==> config.mk <==
export PLATFORM = ihp-sg13g2
export DESIGN_NAME = mem_arbiter_flat
export DESIGN_NICKNAME = d
export VERILOG_FILES = /design/src/rtl/mem_arbiter_pkg.sv /design/src/rtl/mem_arbiter_if.sv /design/src/rtl/mem_arbiter.sv /design/src/flat_wrapper.sv
export SDC_FILE = /design/constraint.sdc
export NUM_CORES = 1
export LEC_CHECK = 0
export BUFFER_PORTS_ARGS = -buffer_cell sg13g2_buf_2
export CORE_MARGIN = 18
export CORE_UTILIZATION = 33
export DETAILED_ROUTE_END_ITERATION = 7
export PLACE_DENSITY_LB_ADDON = 0.25
export SLEW_MARGIN = 0
export SYNTH_ARGS = -nofsm -noshare
export SYNTH_HDL_FRONTEND = slang
export SYNTH_SLANG_ARGS = --single-unit
==> constraint.sdc <==
create_clock -name CLK -period 1.7 [get_ports CLK]
set_clock_uncertainty 0.05 [all_clocks]
set_input_delay 0.085 -clock CLK [delete_from_list [all_inputs] [get_ports CLK]]
set_output_delay 0.085 -clock CLK [all_outputs]
set_load 0.02 [all_outputs]
==> src/rtl/mem_arbiter_pkg.sv <==
// Shared types for the icache/dcache RAM arbiter: RAM handshake state,
// word type and the arbiter's grant state.
package mem_arbiter_pkg;

  localparam int WORD_W = 32;

  typedef logic [WORD_W-1:0] word_t;

  typedef enum logic [1:0] {
    FREE   = 2'd0,
    BUSY   = 2'd1,
    ACCESS = 2'd2,
    ERROR  = 2'd3
  } ramstate_t;

  typedef enum logic [1:0] {
    IDLE  = 2'd0,
    GNT_D = 2'd1,
    GNT_I = 2'd2
  } arbstate_t;

endpackage

==> src/rtl/mem_arbiter_if.sv <==
// Bundle of cache-side and RAM-side signals around the arbiter.
// slave = arbiter view, master = caches + RAM view.
interface mem_arbiter_if;
  import mem_arbiter_pkg::*;

  logic      iREN;
  word_t     iaddr;
  logic      iwait;
  word_t     iload;
  logic      dREN;
  logic      dWEN;
  word_t     daddr;
  word_t     dstore;
  logic      dwait;
  word_t     dload;
  logic      ramREN;
  logic      ramWEN;
  word_t     ramaddr;
  word_t     ramstore;
  word_t     ramload;
  ramstate_t ramstate;
  logic      ram_err;

  modport slave (
    input  iREN, iaddr, dREN, dWEN, daddr, dstore, ramload, ramstate,
    output iwait, iload, dwait, dload, ramREN, ramWEN, ramaddr, ramstore, ram_err
  );

  modport master (
    output iREN, iaddr, dREN, dWEN, daddr, dstore, ramload, ramstate,
    input  iwait, iload, dwait, dload, ramREN, ramWEN, ramaddr, ramstore, ram_err
  );

endinterface

==> src/rtl/mem_arbiter.sv <==
// Single-port RAM arbiter: one word transaction at a time, dcache preferred,
// icache forced in after IMAX_WAIT dcache completions while it is waiting.
module mem_arbiter
  import mem_arbiter_pkg::*;
#(
  parameter int IMAX_WAIT = 4,
  parameter int WORD_W    = 32
) (
  input logic           CLK,
  input logic           RST,
  mem_arbiter_if.slave  bus
);

  arbstate_t  state_q, state_d;
  logic [3:0] starve_q, starve_d;
  logic       err_q, err_d;

  logic  d_req_s, access_s, starved_s;
  logic  ram_ren_s, ram_wen_s, iwait_s, dwait_s;
  word_t ram_addr_s, ram_store_s, iload_s, dload_s;

  assign d_req_s   = bus.dREN | bus.dWEN;
  assign access_s  = (bus.ramstate == ACCESS);
  assign starved_s = (starve_q == IMAX_WAIT[3:0]);

  // Next-state, starvation counter and combinational RAM/cache outputs.
  always_comb begin
    state_d     = state_q;
    starve_d    = starve_q;
    err_d       = err_q | (bus.ramstate == ERROR);
    ram_ren_s   = 1'b0;
    ram_wen_s   = 1'b0;
    ram_addr_s  = {WORD_W{1'b0}};
    ram_store_s = {WORD_W{1'b0}};
    iwait_s     = 1'b1;
    dwait_s     = 1'b1;
    iload_s     = {WORD_W{1'b0}};
    dload_s     = {WORD_W{1'b0}};
    case (state_q)
      IDLE: begin
        if (!bus.iREN) begin
          starve_d = 4'd0;
        end else begin
          starve_d = starve_q;
        end
        if (bus.iREN && (starved_s || !d_req_s)) begin
          state_d = GNT_I;
        end else if (d_req_s) begin
          state_d = GNT_D;
        end else begin
          state_d = IDLE;
        end
      end
      GNT_D: begin
        ram_wen_s   = bus.dWEN;
        ram_ren_s   = bus.dREN & ~bus.dWEN;
        ram_addr_s  = bus.daddr;
        ram_store_s = bus.dstore;
        if (!d_req_s) begin
          state_d = IDLE;
        end else if (access_s) begin
          dwait_s = 1'b0;
          dload_s = bus.ramload;
          state_d = IDLE;
          if (bus.iREN && !starved_s) begin
            starve_d = starve_q + 4'd1;
          end else begin
            starve_d = starve_q;
          end
        end else begin
          state_d = GNT_D;
        end
      end
      GNT_I: begin
        ram_ren_s  = 1'b1;
        ram_addr_s = bus.iaddr;
        if (!bus.iREN) begin
          state_d = IDLE;
        end else if (access_s) begin
          iwait_s  = 1'b0;
          iload_s  = bus.ramload;
          starve_d = 4'd0;
          state_d  = IDLE;
        end else begin
          state_d = GNT_I;
        end
      end
      default: begin
        state_d = IDLE;
      end
    endcase
    // Reset silences the RAM port and suppresses any completion pulse at once.
    if (RST) begin
      ram_ren_s   = 1'b0;
      ram_wen_s   = 1'b0;
      ram_addr_s  = {WORD_W{1'b0}};
      ram_store_s = {WORD_W{1'b0}};
      iwait_s     = 1'b1;
      dwait_s     = 1'b1;
      iload_s     = {WORD_W{1'b0}};
      dload_s     = {WORD_W{1'b0}};
    end else begin
      ram_ren_s = ram_ren_s;
    end
  end

  // State, starvation counter and sticky error flag.
  always_ff @(posedge CLK) begin
    if (RST) begin
      state_q  <= IDLE;
      starve_q <= 4'd0;
      err_q    <= 1'b0;
    end else begin
      state_q  <= state_d;
      starve_q <= starve_d;
      err_q    <= err_d;
    end
  end

  assign bus.ramREN   = ram_ren_s;
  assign bus.ramWEN   = ram_wen_s;
  assign bus.ramaddr  = ram_addr_s;
  assign bus.ramstore = ram_store_s;
  assign bus.iwait    = iwait_s;
  assign bus.dwait    = dwait_s;
  assign bus.iload    = iload_s;
  assign bus.dload    = dload_s;
  assign bus.ram_err  = err_q;

endmodule

==> src/flat_wrapper.sv <==
// flat-port wrapper written by rule: the top's interface ports become plain ports
module mem_arbiter_flat import mem_arbiter_pkg::*;
#(
  parameter int IMAX_WAIT = 4,
  parameter int WORD_W    = 32
)
  (CLK, RST, bus_iREN, bus_iaddr, bus_dREN, bus_dWEN, bus_daddr, bus_dstore, bus_ramload, bus_ramstate, bus_iwait, bus_iload, bus_dwait, bus_dload, bus_ramREN, bus_ramWEN, bus_ramaddr, bus_ramstore, bus_ram_err);
  mem_arbiter_if bus_i ();
  input logic CLK;
  input logic RST;
  input wire logic [$bits(bus_i.iREN)-1:0] bus_iREN;
  input wire logic [$bits(bus_i.iaddr)-1:0] bus_iaddr;
  input wire logic [$bits(bus_i.dREN)-1:0] bus_dREN;
  input wire logic [$bits(bus_i.dWEN)-1:0] bus_dWEN;
  input wire logic [$bits(bus_i.daddr)-1:0] bus_daddr;
  input wire logic [$bits(bus_i.dstore)-1:0] bus_dstore;
  input wire logic [$bits(bus_i.ramload)-1:0] bus_ramload;
  input wire logic [$bits(bus_i.ramstate)-1:0] bus_ramstate;
  output wire logic [$bits(bus_i.iwait)-1:0] bus_iwait;
  output wire logic [$bits(bus_i.iload)-1:0] bus_iload;
  output wire logic [$bits(bus_i.dwait)-1:0] bus_dwait;
  output wire logic [$bits(bus_i.dload)-1:0] bus_dload;
  output wire logic [$bits(bus_i.ramREN)-1:0] bus_ramREN;
  output wire logic [$bits(bus_i.ramWEN)-1:0] bus_ramWEN;
  output wire logic [$bits(bus_i.ramaddr)-1:0] bus_ramaddr;
  output wire logic [$bits(bus_i.ramstore)-1:0] bus_ramstore;
  output wire logic [$bits(bus_i.ram_err)-1:0] bus_ram_err;
  assign bus_i.iREN = bus_iREN;
  assign bus_i.iaddr = bus_iaddr;
  assign bus_i.dREN = bus_dREN;
  assign bus_i.dWEN = bus_dWEN;
  assign bus_i.daddr = bus_daddr;
  assign bus_i.dstore = bus_dstore;
  assign bus_i.ramload = bus_ramload;
  assign bus_i.ramstate = bus_ramstate;
  assign bus_iwait = bus_i.iwait;
  assign bus_iload = bus_i.iload;
  assign bus_dwait = bus_i.dwait;
  assign bus_dload = bus_i.dload;
  assign bus_ramREN = bus_i.ramREN;
  assign bus_ramWEN = bus_i.ramWEN;
  assign bus_ramaddr = bus_i.ramaddr;
  assign bus_ramstore = bus_i.ramstore;
  assign bus_ram_err = bus_i.ram_err;
  mem_arbiter #(.IMAX_WAIT(IMAX_WAIT), .WORD_W(WORD_W)) u_core (.CLK(CLK), .RST(RST), .bus(bus_i));
endmodule
-- Word level (Yosys, flattened, before mapping)
Index checks and enable logic that the tools add are counted.
- add/sub/neg operators: 1
- equality and inequality tests: 11
- multiplexer cells: 36
- bitwise gates (word level): 4
- reduce and logical (&&, ||, !) cells: 8
- operators with widths (kind ; count):
    $mux 32 ; 10
    $pmux 32 s2 ; 1
    $mux 4 ; 6
    $mux 1 ; 12
    $pmux 4 s3 ; 1
    $mux 2 ; 4
    $ne 2x1->1 const B ; 4
    $reduce_and 7->1 ; 1
    $eq 2x2->1 const B ; 3
    $pmux 2 s3 ; 1
    $add 4x1->4 const B ; 1
    $eq 4x3->1 const B ; 1
    $ne 2x2->1 const B ; 2
    $reduce_bool 3->1 ; 1
    $eq 2x1->1 const B ; 1
    $logic_and 1x1->1 ; 2
    $logic_not 1->1 ; 2
    $logic_not 2->1 ; 1
    $or 1x1->1 ; 2
    $pmux 1 s2 ; 1
    $and 1x1->1 ; 1
    $logic_or 1x1->1 ; 1
    $not 1->1 ; 1
- logic and storage cells: 63
- output and inout port bits: 133
- register bits after elaboration: 7

-- Logic depth before layout (Yosys ltp)
Gate-level depths: netlist (run 1).
- depth in word-level cells: 7
- depth in mapped cells: 7
- gate-level depth less buffers: 5

-- Worst setup path before layout (run 1)
Ideal clock, no wire load.
- path type: register to output
- start point: register u_core.state_q[1]
- end point: output port bus_dload[22]
- arrival time: 0.883 ns
- stages on the path, launching flop included: 6
- path slack: 0.682 ns
- buffers on the path: 1
- cells stage by stage: dfrbpq_1 -> nor2_2 -> nand2_2 -> nor3_2 -> buf_8 -> and2_1
- word-level cells in the longest chain between the ends: 3
- RTL lines (item ; line ; text):
    start, declared ; mem_arbiter.sv:14 ; arbstate_t state_q, state_d;
    start signal, assigned ; mem_arbiter.sv:114 ; state_q <= state_d;
    $eq 2x1->1 ; mem_arbiter.sv:39 ; case (state_q)
    $mux 32 ; mem_arbiter.sv:39 ;
    $mux 32 ; mem_arbiter.sv:93 ; if (RST) begin
    end, declared ; flat_wrapper.sv:22 ; output wire logic [$bits(bus_i.dload)-1:0] bus_dload;
No other way between the ends.

-- Worst setup path in the final report (run 1)
- start point: register u_core.state_q[1]
- end point: output port bus_ramaddr[7]
- word-level cells in the longest chain between the ends: 3
- elaborated cells between the ends (all ways): 4
- classes of those cells: eq/ne: 2; mux: 2
- RTL lines (item ; line ; text):
    $eq 2x2->1 or $eq 2x1->1 (tied branches) ; mem_arbiter.sv:39 ;
    $pmux 32 s2 * ; mem_arbiter.sv:39 ;
    $mux 32 * ; mem_arbiter.sv:93 ;
    end, declared ; flat_wrapper.sv:25 ; output wire logic [$bits(bus_i.ramaddr)-1:0] bus_ramaddr;
Every way passes the cells marked *; elsewhere a longest branch is shown, timed or not.

==> results of run 1 <==
cell usage after synthesis, types with 2 or more instances:
cell      count
o21ai_1       7
nor2_1        7
and2_1      101
dfrbpq_1      7
a21oi_1       5
nor2b_1       3
and3_1        3
buf_1         5
nor2_2        2
nand2_1       3
buf_2         6
buf_8         7
inv_1        36
a22oi_1      32
power groups by stage:
| stage | logic, mW | registers, mW | clock network [mW] |
|---|---|---|---|
| after floorplan | 0.117 | 0.234 | 0 |
| after global placement | 0.284 | 0.234 | 0 |
| after detailed placement | 0.291 | 0.234 | 0 |
| after CTS | 0.292 | 0.232 | 0.112 |
| after global routing | 0.316 | 0.232 | 0.121 |
| final | 0.295 | 0.232 | 0.109 |
flip-flops by register name, indices dropped and copies added, names as in the netlist:
name and cells:
u_core.state_q 2, u_core.bus.ram_err 1, u_core.starve_q 4
worst max path at each step:
stage                                            start              to  slack, ns  depth (start not counted)
final                     u_core.state_q[1]$_SDFF_PP0_  bus_ramaddr[7]       0.25                          7
after global routing      u_core.state_q[1]$_SDFF_PP0_  bus_ramaddr[7]       0.15                          7
after CTS                 u_core.state_q[1]$_SDFF_PP0_  bus_ramaddr[7]       0.27                          7
after detailed placement  u_core.state_q[1]$_SDFF_PP0_  bus_ramaddr[7]       0.47                          7
after global placement    u_core.state_q[0]$_SDFF_PP0_  bus_ramaddr[9]       0.52                          7
after floorplan           u_core.state_q[1]$_SDFF_PP0_   bus_dload[22]       0.68                          5
cells by family after synthesis:
| kind of cell | count (synthesis) | synth area share [%] |
|---|---|---|
| buffers and inverters | 55 | 18.8 |
| muxes | 1 | 0.731 |
| DFF | 7 | 13.8 |
| and+or+nand+nor | 127 | 46.9 |
| other | 1 | 0.292 |
| AOI/OAI and AO/OA | 46 | 19.5 |
cell type report:
cell class,count,area [sq um],share of cell area (%)
Tie cell,7,50.8,1.03
Inverter,36,196,3.99
Timing Repair Buffer,292,2600,53.0
Sequential cell,7,343,6.98
Clock buffer,3,43.5,0.887
Multi-Input combinational cell,174,1670,34.0
Clock inverter,1,5.44,0.111
worst max-delay path, stage by stage (launching register included):
cell	delay (ns)
dfrbpq_1	0.25
nor2_2	0.11
and2_1	0.14
buf_1	0.17
buf_1	0.20
a22oi_1	0.13
inv_1	0.05
buf_2	0.11
placed cells by master, fill, tap and decap left out:
| master | instances |
|---|---|
| nand3_1 | 1 |
| nor3_2 | 1 |
| a21o_1 | 1 |
| buf_1 | 25 |
| dfrbpq_1 | 7 |
| and3_1 | 3 |
| nor4_1 | 1 |
| and2_1 | 101 |
| o21ai_1 | 7 |
| buf_4 | 3 |
| nor3_1 | 1 |
| a221oi_1 | 1 |
| or2_2 | 1 |
| nand2_2 | 1 |
| buf_2 | 267 |
| tiehi | 7 |
| inv_1 | 37 |
| a22oi_1 | 32 |
| a21oi_1 | 5 |
| nand2b_1 | 1 |
| nand2_1 | 3 |
| mux2_1 | 1 |
| nand3b_1 | 1 |
| nor2_2 | 2 |
| nor2_1 | 7 |
| nor2b_1 | 3 |
through the flow:
stage	power, mW	utilization, %
final	0.636	68.3
after global routing	0.670	68.3
after CTS	0.637	68.3
after detailed placement	0.525	67.7
after global placement	0.518	67.7
after floorplan	0.351	-
metal layers:
metal / vias to the layer above / part of all wire (%) / GRT usage [%]
Metal5: - / 0.069 / 0
Metal2: 1209 / 50 / 29.3
Metal3: 79 / 47 / 20.6
Metal1: 1311 / - / -
Metal4: 2 / 2.6 / 0.184
==> impl_metrics.json, run 1 <==
{
  "clkPwrFrac_pct": 17.1,
  "seqPwrFrac_pct": 36.5,
  "holdCritPathClass": "in2reg",
  "yosys_warnings": 1,
  "switching_share_pct": 30.3,
  "min_delay_worst_endpoint": "u_core.bus.ram_err$_SDFF_PP0_",
  "avgSynthCellArea_sq_um": 10.5,
  "power_density_nw_per_um2": 130,
  "wl_metal2_um": 7260,
  "final_antenna_net_count": 0,
  "cp.required_ns": 1.56,
  "cts_buffers": 3,
  "clock.fmax_mhz": 691,
  "core_area_sq_um": 7190,
  "ys_seq_elements": 7,
  "cts_resized": 0,
  "r2r-end": "u_core.starve_q[2]$_SDFFE_PP0P_",
  "slew_violations": 0,
  "place_ws_ns": 0.469,
  "track_usage_pct": 12.3,
  "critPathCaptureType": "output port",
  "dieWidth_um": 123,
  "internal_power_uw": 443,
  "timing.hold.ws_ns": 0.0271,
  "fin_crit_sh_pct": 85.1,
  "pin_count": 268,
  "cts_max_level": 1,
  "antenna_found_initial": 0,
  "layout-drive-gt1-share_pct": 52.9,
  "grt_max_degree": 9,
  "synth.largest_area_cell": "and2_1",
  "synthDistinctLibCells": 27,
  "area_delta_synth_final_pct": 97.7,
  "status": "finished clean",
  "worstPathArrival_ns": 1.31,
  "fin_tns_setup_ns": 0,
  "drtIter0Drc": 166,
  "drc": 0,
  "route.metal3.wl_um": 6880,
  "critPathKind": "reg2out",
  "route.detailed.wl_per_inst_um": 27.9,
  "grt-ovfl-total": 0,
  "totalWireLength_um": 14500,
  "syn_area_sq_um": 2480,
  "vias": 2601,
  "vias_per_cell": 5.00,
  "setup_ws_ns": 0.252,
  "die_h_um": 123,
  "hold_depth": 2,
  "portBuffers": 267,
  "rr_worst_depth": 5,
  "tap_cells": 0,
  "worstHoldStart": "RST",
  "hold_violations": 0,
  "synth_cells": 237,
  "path_max_fanout": 8,
  "start_util_pct": 34.6,
  "cap_viol_max_count": 0,
  "synthFlopType": "dfrbpq_1",
  "ys_top_cells_by_area": "and2_1 37%, a22oi_1 14%, dfrbpq_1 14%",
  "synth_top_area_share_pct": 36.9,
  "cts_sinks": 7,
  "switchingPower_uw": 193,
  "layoutNonFillerInstCount": 520,
  "wl_metal4_um": 371,
  "clk_path_buf_depth": 2,
  "dpl.hpwl_um": 13200,
  "post_dp_cell_area_sq_um": 4860,
  "vdd_drop_max_uv": 1610,
  "postCtsSetupBuffers": 0,
  "cts_tree": "done",
  "ys_seq_area_share_pct": 13.8,
  "clk_pin_slew_ns": 0.04,
  "antennaDiodeCount": 0,
  "cts_hold_buf": 0,
  "gp_congestion": 0.735,
  "tightestPinTransition_ns": 0.310,
  "fill_cells": 407,
  "p_comb_share_pct": 46.4,
  "max-slew-margin-rel_pct": 87.6,
  "setup_viol": 0,
  "grt_pass1_vias": 2478,
  "leakage_nw": 179,
  "r2r_start": "u_core.starve_q[2]$_SDFFE_PP0P_",
  "cts-root-buf": "buf_4",
  "nets": 656,
  "rsz0062_at_grt": "no",
  "grt_pass1_wl_um": 20100,
  "drv_fanout": 0,
  "reg2reg_slack_ns": 0.57,
  "std_cell_rows": 22,
  "drt_pass1_iterations": 4,
  "start_kind": "flop",
  "clk_latency_ns": 0.16,
  "die-area_sq_um": 15100,
  "fin_area_sq_um": 4910,
  "dp.cells": 516,
  "finalCriticalPeriod_ns": 1.45
}
Power figures use the tool's default switching activity.
==> run 2: changes to the inputs <==
--- a/config.mk
+++ b/config.mk
@@ -5,11 +5,12 @@
 export SDC_FILE = /design/constraint.sdc
 export NUM_CORES = 1
 export LEC_CHECK = 0
-export BUFFER_PORTS_ARGS = -buffer_cell sg13g2_buf_2
+export BUFFER_PORTS_ARGS = -buffer_cell sg13g2_buf_4
 export CORE_MARGIN = 18
 export CORE_UTILIZATION = 33
 export DETAILED_ROUTE_END_ITERATION = 7
 export PLACE_DENSITY_LB_ADDON = 0.25
+export SKIP_CTS_REPAIR_TIMING = 1
 export SLEW_MARGIN = 0
 export SYNTH_ARGS = -nofsm -noshare
 export SYNTH_HDL_FRONTEND = slang
==> impl_metrics.json, run 2 (same netlist as run 1, synthesis figures left out) <==
{
  "status": "finished clean",
  "worstPathArrival_ns": 1.45,
  "final_antenna_net_count": 0,
  "dieWidth_um": 123,
  "rr_worst_depth": 5,
  "start_kind": "flop",
  "cp.required_ns": 1.56,
  "place_ws_ns": 0.305,
  "crit_start": "u_core.state_q[0]$_SDFF_PP0_",
  "die_h_um": 123,
  "cts-root-buf": "buf_4",
  "clock.fmax_mhz": 630,
  "tightestPinTransition_ns": 0.305,
  "drv_fanout": 0,
  "largest_reg_flops": 4,
  "cts_max_level": 1,
  "drtIter0Drc": 177,
  "power_density_nw_per_um2": 116,
  "tap_cells": 0,
  "r2r_start": "u_core.starve_q[2]$_SDFFE_PP0P_",
  "core_area_sq_um": 7190,
  "pin_count": 268,
  "cap_viol_max_count": 0,
  "clk_pin_slew_ns": 0.03,
  "start_util_pct": 34.6,
  "nets": 656,
  "clk_path_buf_depth": 2,
  "hold_violations": 0,
  "die-area_sq_um": 15100,
  "leakage_nw": 140,
  "grt-busiest-layer": "Metal2",
  "metal2_usage_pct": 36.4,
  "slew_violations": 0,
  "cts_sinks": 7,
  "critPathCaptureType": "output port",
  "worstHoldStart": "RST",
  "cts_buffers": 3,
  "route.detailed.wl_per_inst_um": 32.2,
  "grt_use_metal3_pct": 22.2,
  "drc": 0,
  "use_metal4_pct": 0.860,
  "hold_depth": 2,
  "area_delta_synth_final_pct": 156,
  "p_total_uw": 737,
  "final_cell_mix": "270 x buf_4, 101 x and2_1, 37 x inv_1",
  "dpl.hpwl_um": 15700,
  "std_cell_rows": 22,
  "grt_pass1_wl_um": 23100,
  "vias": 2679,
  "path_max_fanout": 8,
  "grt-ovfl-total": 0,
  "rsz0062_at_grt": "no",
  "fin_crit_sh_pct": 93.4,
  "totalWireLength_um": 16700,
  "finalCriticalPeriod_ns": 1.59,
  "setup_viol": 0,
  "antennaDiodeCount": 0,
  "grt_pass1_vias": 2565,
  "setup_ws_ns": 0.112,
  "layoutNonFillerInstCount": 520,
  "final_common_cell": "buf_4",
  "vdd_drop_max_uv": 3740,
  "gp_congestion": 0.682,
  "grt_max_degree": 9,
  "fill_cells": 258,
  "holdCritPathClass": "in2reg",
  "vias_per_cell": 5.15,
  "track_usage_pct": 14.4,
  "antenna_found_initial": 0,
  "clk_latency_ns": 0.16,
  "drt_pass1_iterations": 4,
  "critPathKind": "reg2out",
  "dp.cells": 516,
  "fin_tns_setup_ns": 0,
  "layout-drive-gt1-share_pct": 53.1,
  "portBuffers": 267,
  "top_register": "u_core.starve_q",
  "max-slew-margin-rel_pct": 87.8,
  "cts_tree": "done"
}
## run 2: cell count changes in the layout (fill, tap and decap cells not counted)
cell,change
buf_4,+267
buf_1,-1
buf_2,-266
## run 2: worst paths after layout
kind | end | slack [ns]
worst max-delay path | bus_iload[20] | 0.11
worst max register to register | u_core.starve_q[2]$_SDFFE_PP0P_ | 0.55
worst min register to register | u_core.bus.ram_err$_SDFF_PP0_ | 0.26
worst min-delay path | u_core.bus.ram_err$_SDFF_PP0_ | 0.03
## run 2: report_power, final
part | internal (mW) | switching (mW)
clock | 0.0661 | 0.0383
combinational | 0.245 | 0.155
sequential | 0.229 | 0.00404
total | 0.539 | 0.198
## run 2: through the flow
stage	util, %	hold WS [ns]	instance area (sq um)
6_report	88.6	0.0263	6360
4_1_cts	88.6	0.0256	6360
3_3_place_gp	87.9	0.195	6320
3_5_place_dp	87.9	0.196	6320
2_1_floorplan	-	0.0909	2530
5_1_grt	88.6	0.0261	6360
## run 2: layer usage
metal / wire [um] / vias up
Metal2: 8360 / 1263
Metal1: - / 1317
Metal4: 833 / 2
Metal3: 7480 / 97
Metal5: 51 / -
## run 2: area by class of cell
class                   count  area, sq um  area share [%]
inverters                  36          196            3.08
flip-flops and latches      7          343            5.39
multi-input cells         174         1670            26.2
clock inverters             1         5.44          0.0855
clock buffers               3         43.5           0.684
repair buffers            292         4060            63.8
tie cells                   7         50.8           0.798
## run 2: critical path, cell delays in order, from the launching register on
cell and delay [ns]:
dfrbpq_1 0.22, nor2_1 0.12, and2_1 0.22, and2_1 0.19, buf_1 0.14, buf_1 0.16
and2_1 0.13, buf_4 0.10
==> run 3: changes to the inputs <==
--- a/config.mk
+++ b/config.mk
@@ -6,8 +6,11 @@
 export NUM_CORES = 1
 export LEC_CHECK = 0
 export BUFFER_PORTS_ARGS = -buffer_cell sg13g2_buf_4
+export CAP_MARGIN = 20
+export CELL_PAD_IN_SITES_DETAIL_PLACEMENT = 2
+export CELL_PAD_IN_SITES_GLOBAL_PLACEMENT = 2
 export CORE_MARGIN = 18
-export CORE_UTILIZATION = 33
+export CORE_UTILIZATION = 13
 export DETAILED_ROUTE_END_ITERATION = 7
 export PLACE_DENSITY_LB_ADDON = 0.25
 export SKIP_CTS_REPAIR_TIMING = 1
==> impl_metrics.json, run 3 (same netlist as run 1, synthesis figures left out) <==
{
  "cp.required_ns": 1.56,
  "cts_buffers": 3,
  "worstPathArrival_ns": 1.35,
  "portBuffers": 267,
  "totalWireLength_um": 17500,
  "grt_max_degree": 9,
  "final_cell_mix": "270 x buf_4, 101 x and2_1, 37 x inv_1",
  "hold_violations": 0,
  "die_h_um": 174,
  "largest_reg_flops": 4,
  "final_antenna_net_count": 0,
  "grt_pass1_vias": 2749,
  "wl_metal2_um": 7840,
  "crit_path_frequent_cell": "and2_1",
  "timing.hold.ws_ns": 0.0210,
  "leakage_nw": 823,
  "dpl.hpwl_um": 16400,
  "routed.top_layer": "Metal4",
  "fin_tns_setup_ns": 0,
  "layout-drive-gt1-share_pct": 53.0,
  "p_total_uw": 740,
  "clock.fmax_mhz": 675,
  "power_density_nw_per_um2": 116,
  "vias_per_cell": 4.72,
  "top_register": "u_core.starve_q",
  "vias": 2457,
  "slowest_delay_ns": 0.21,
  "crit_chain": "nor2_1 -> and2_1 -> and2_1 -> buf_1 -> buf_1 -> and2_1 -> buf_4",
  "nets": 657,
  "finalCriticalPeriod_ns": 1.48,
  "status": "finished clean",
  "area_delta_synth_final_pct": 157,
  "drv_fanout": 0,
  "start_util_pct": 13.3,
  "rsz0062_at_grt": "no",
  "grt_pass1_wl_um": 24500,
  "tap_cells": 0,
  "grt-ovfl-total": 0,
  "wl_metal4_um": 133,
  "std_cell_rows": 36,
  "fill_cells": 1371,
  "place_ws_ns": 0.383,
  "antennaDiodeCount": 0,
  "path_max_fanout": 8,
  "clk_path_buf_depth": 2,
  "slowest_stage": "dfrbpq_1",
  "route.metal3.wl_um": 9520,
  "pin_count": 268,
  "fin_crit_sh_pct": 87.1,
  "cts-root-buf": "buf_4",
  "clk_pin_slew_ns": 0.04,
  "max-slew-margin-rel_pct": 87.6,
  "multi_input_area_sq_um": 1670,
  "drtIter0Drc": 142,
  "cap_viol_max_count": 0,
  "setup_ws_ns": 0.220,
  "vdd_drop_max_uv": 1740,
  "layoutNonFillerInstCount": 521,
  "dieWidth_um": 174,
  "gp_congestion": 0.651,
  "dp.cells": 517,
  "route.detailed.wl_per_inst_um": 33.6,
  "cts_sinks": 7,
  "track_usage_pct": 7.55,
  "crit_family": "simple AND/OR/NAND/NOR gates",
  "seqCellArea_sq_um": 343,
  "antenna_found_initial": 0,
  "holdCritPathClass": "in2reg",
  "tightestPinTransition_ns": 0.312,
  "die-area_sq_um": 30400,
  "critPathCaptureType": "output port",
  "final_common_cell": "buf_4",
  "crit_buf_inv": 3,
  "critPathKind": "reg2out",
  "setup_viol": 0,
  "cts_tree": "done",
  "slew_violations": 0,
  "start_kind": "flop",
  "core_area_sq_um": 18700,
  "cts_max_level": 1,
  "drc": 0,
  "drt_pass1_iterations": 4,
  "clk_latency_ns": 0.16
}
-- run 3: per-layer routing --
metal / track usage [%] / vias to the layer above
Metal1: - / 1324
Metal5: 0 / -
Metal4: 0 / 0
Metal3: 14.2 / 18
Metal2: 16.1 / 1115
-- run 3: final timing paths --
path                                                       from                         endpoint  slack [ns]  cells after the start
worst max-delay path               u_core.state_q[0]$_SDFF_PP0_                     bus_iload[2]        0.22                      7
worst min register to register    u_core.bus.ram_err$_SDFF_PP0_    u_core.bus.ram_err$_SDFF_PP0_        0.24                      2
worst min-delay path                                        RST    u_core.bus.ram_err$_SDFF_PP0_        0.02                      2
worst max register to register  u_core.starve_q[2]$_SDFFE_PP0P_  u_core.starve_q[2]$_SDFFE_PP0P_        0.56                      5
-- run 3: area by class of cell --
type / instances / area share, %
Inverter: 36 / 3.08
Tie cell: 7 / 0.797
Multi-Input combinational cell: 174 / 26.2
Clock inverter: 1 / 0.0854
Clock buffer: 3 / 0.683
Sequential cell: 7 / 5.38
Timing Repair Buffer: 293 / 63.8
-- run 3: worst reg2reg max path: cells and delay by family (launching register included) --
| kind | cells | stage delay (ns) |
|---|---|---|
| AO/OA/AOI/OAI | 4 | 0.64 |
| flip-flops | 1 | 0.21 |
| AND/OR/NAND/NOR | 1 | 0.11 |
-- run 3: power by group --
group	internal [mW]	switching, mW	total [mW]
sequential	0.228	0.00376	0.232
combinational	0.244	0.154	0.398
clock	0.0662	0.0424	0.109
-- run 3: metrics by stage --
| step | utilization, % | cell area [sq um] |
|---|---|---|
| detailed placement | 33.7 | 6320 |
| global route | 34.0 | 6370 |
| CTS | 34.0 | 6370 |
| floorplan | - | 2530 |
| finish | 34.0 | 6370 |
| global placement | 33.7 | 6320 |
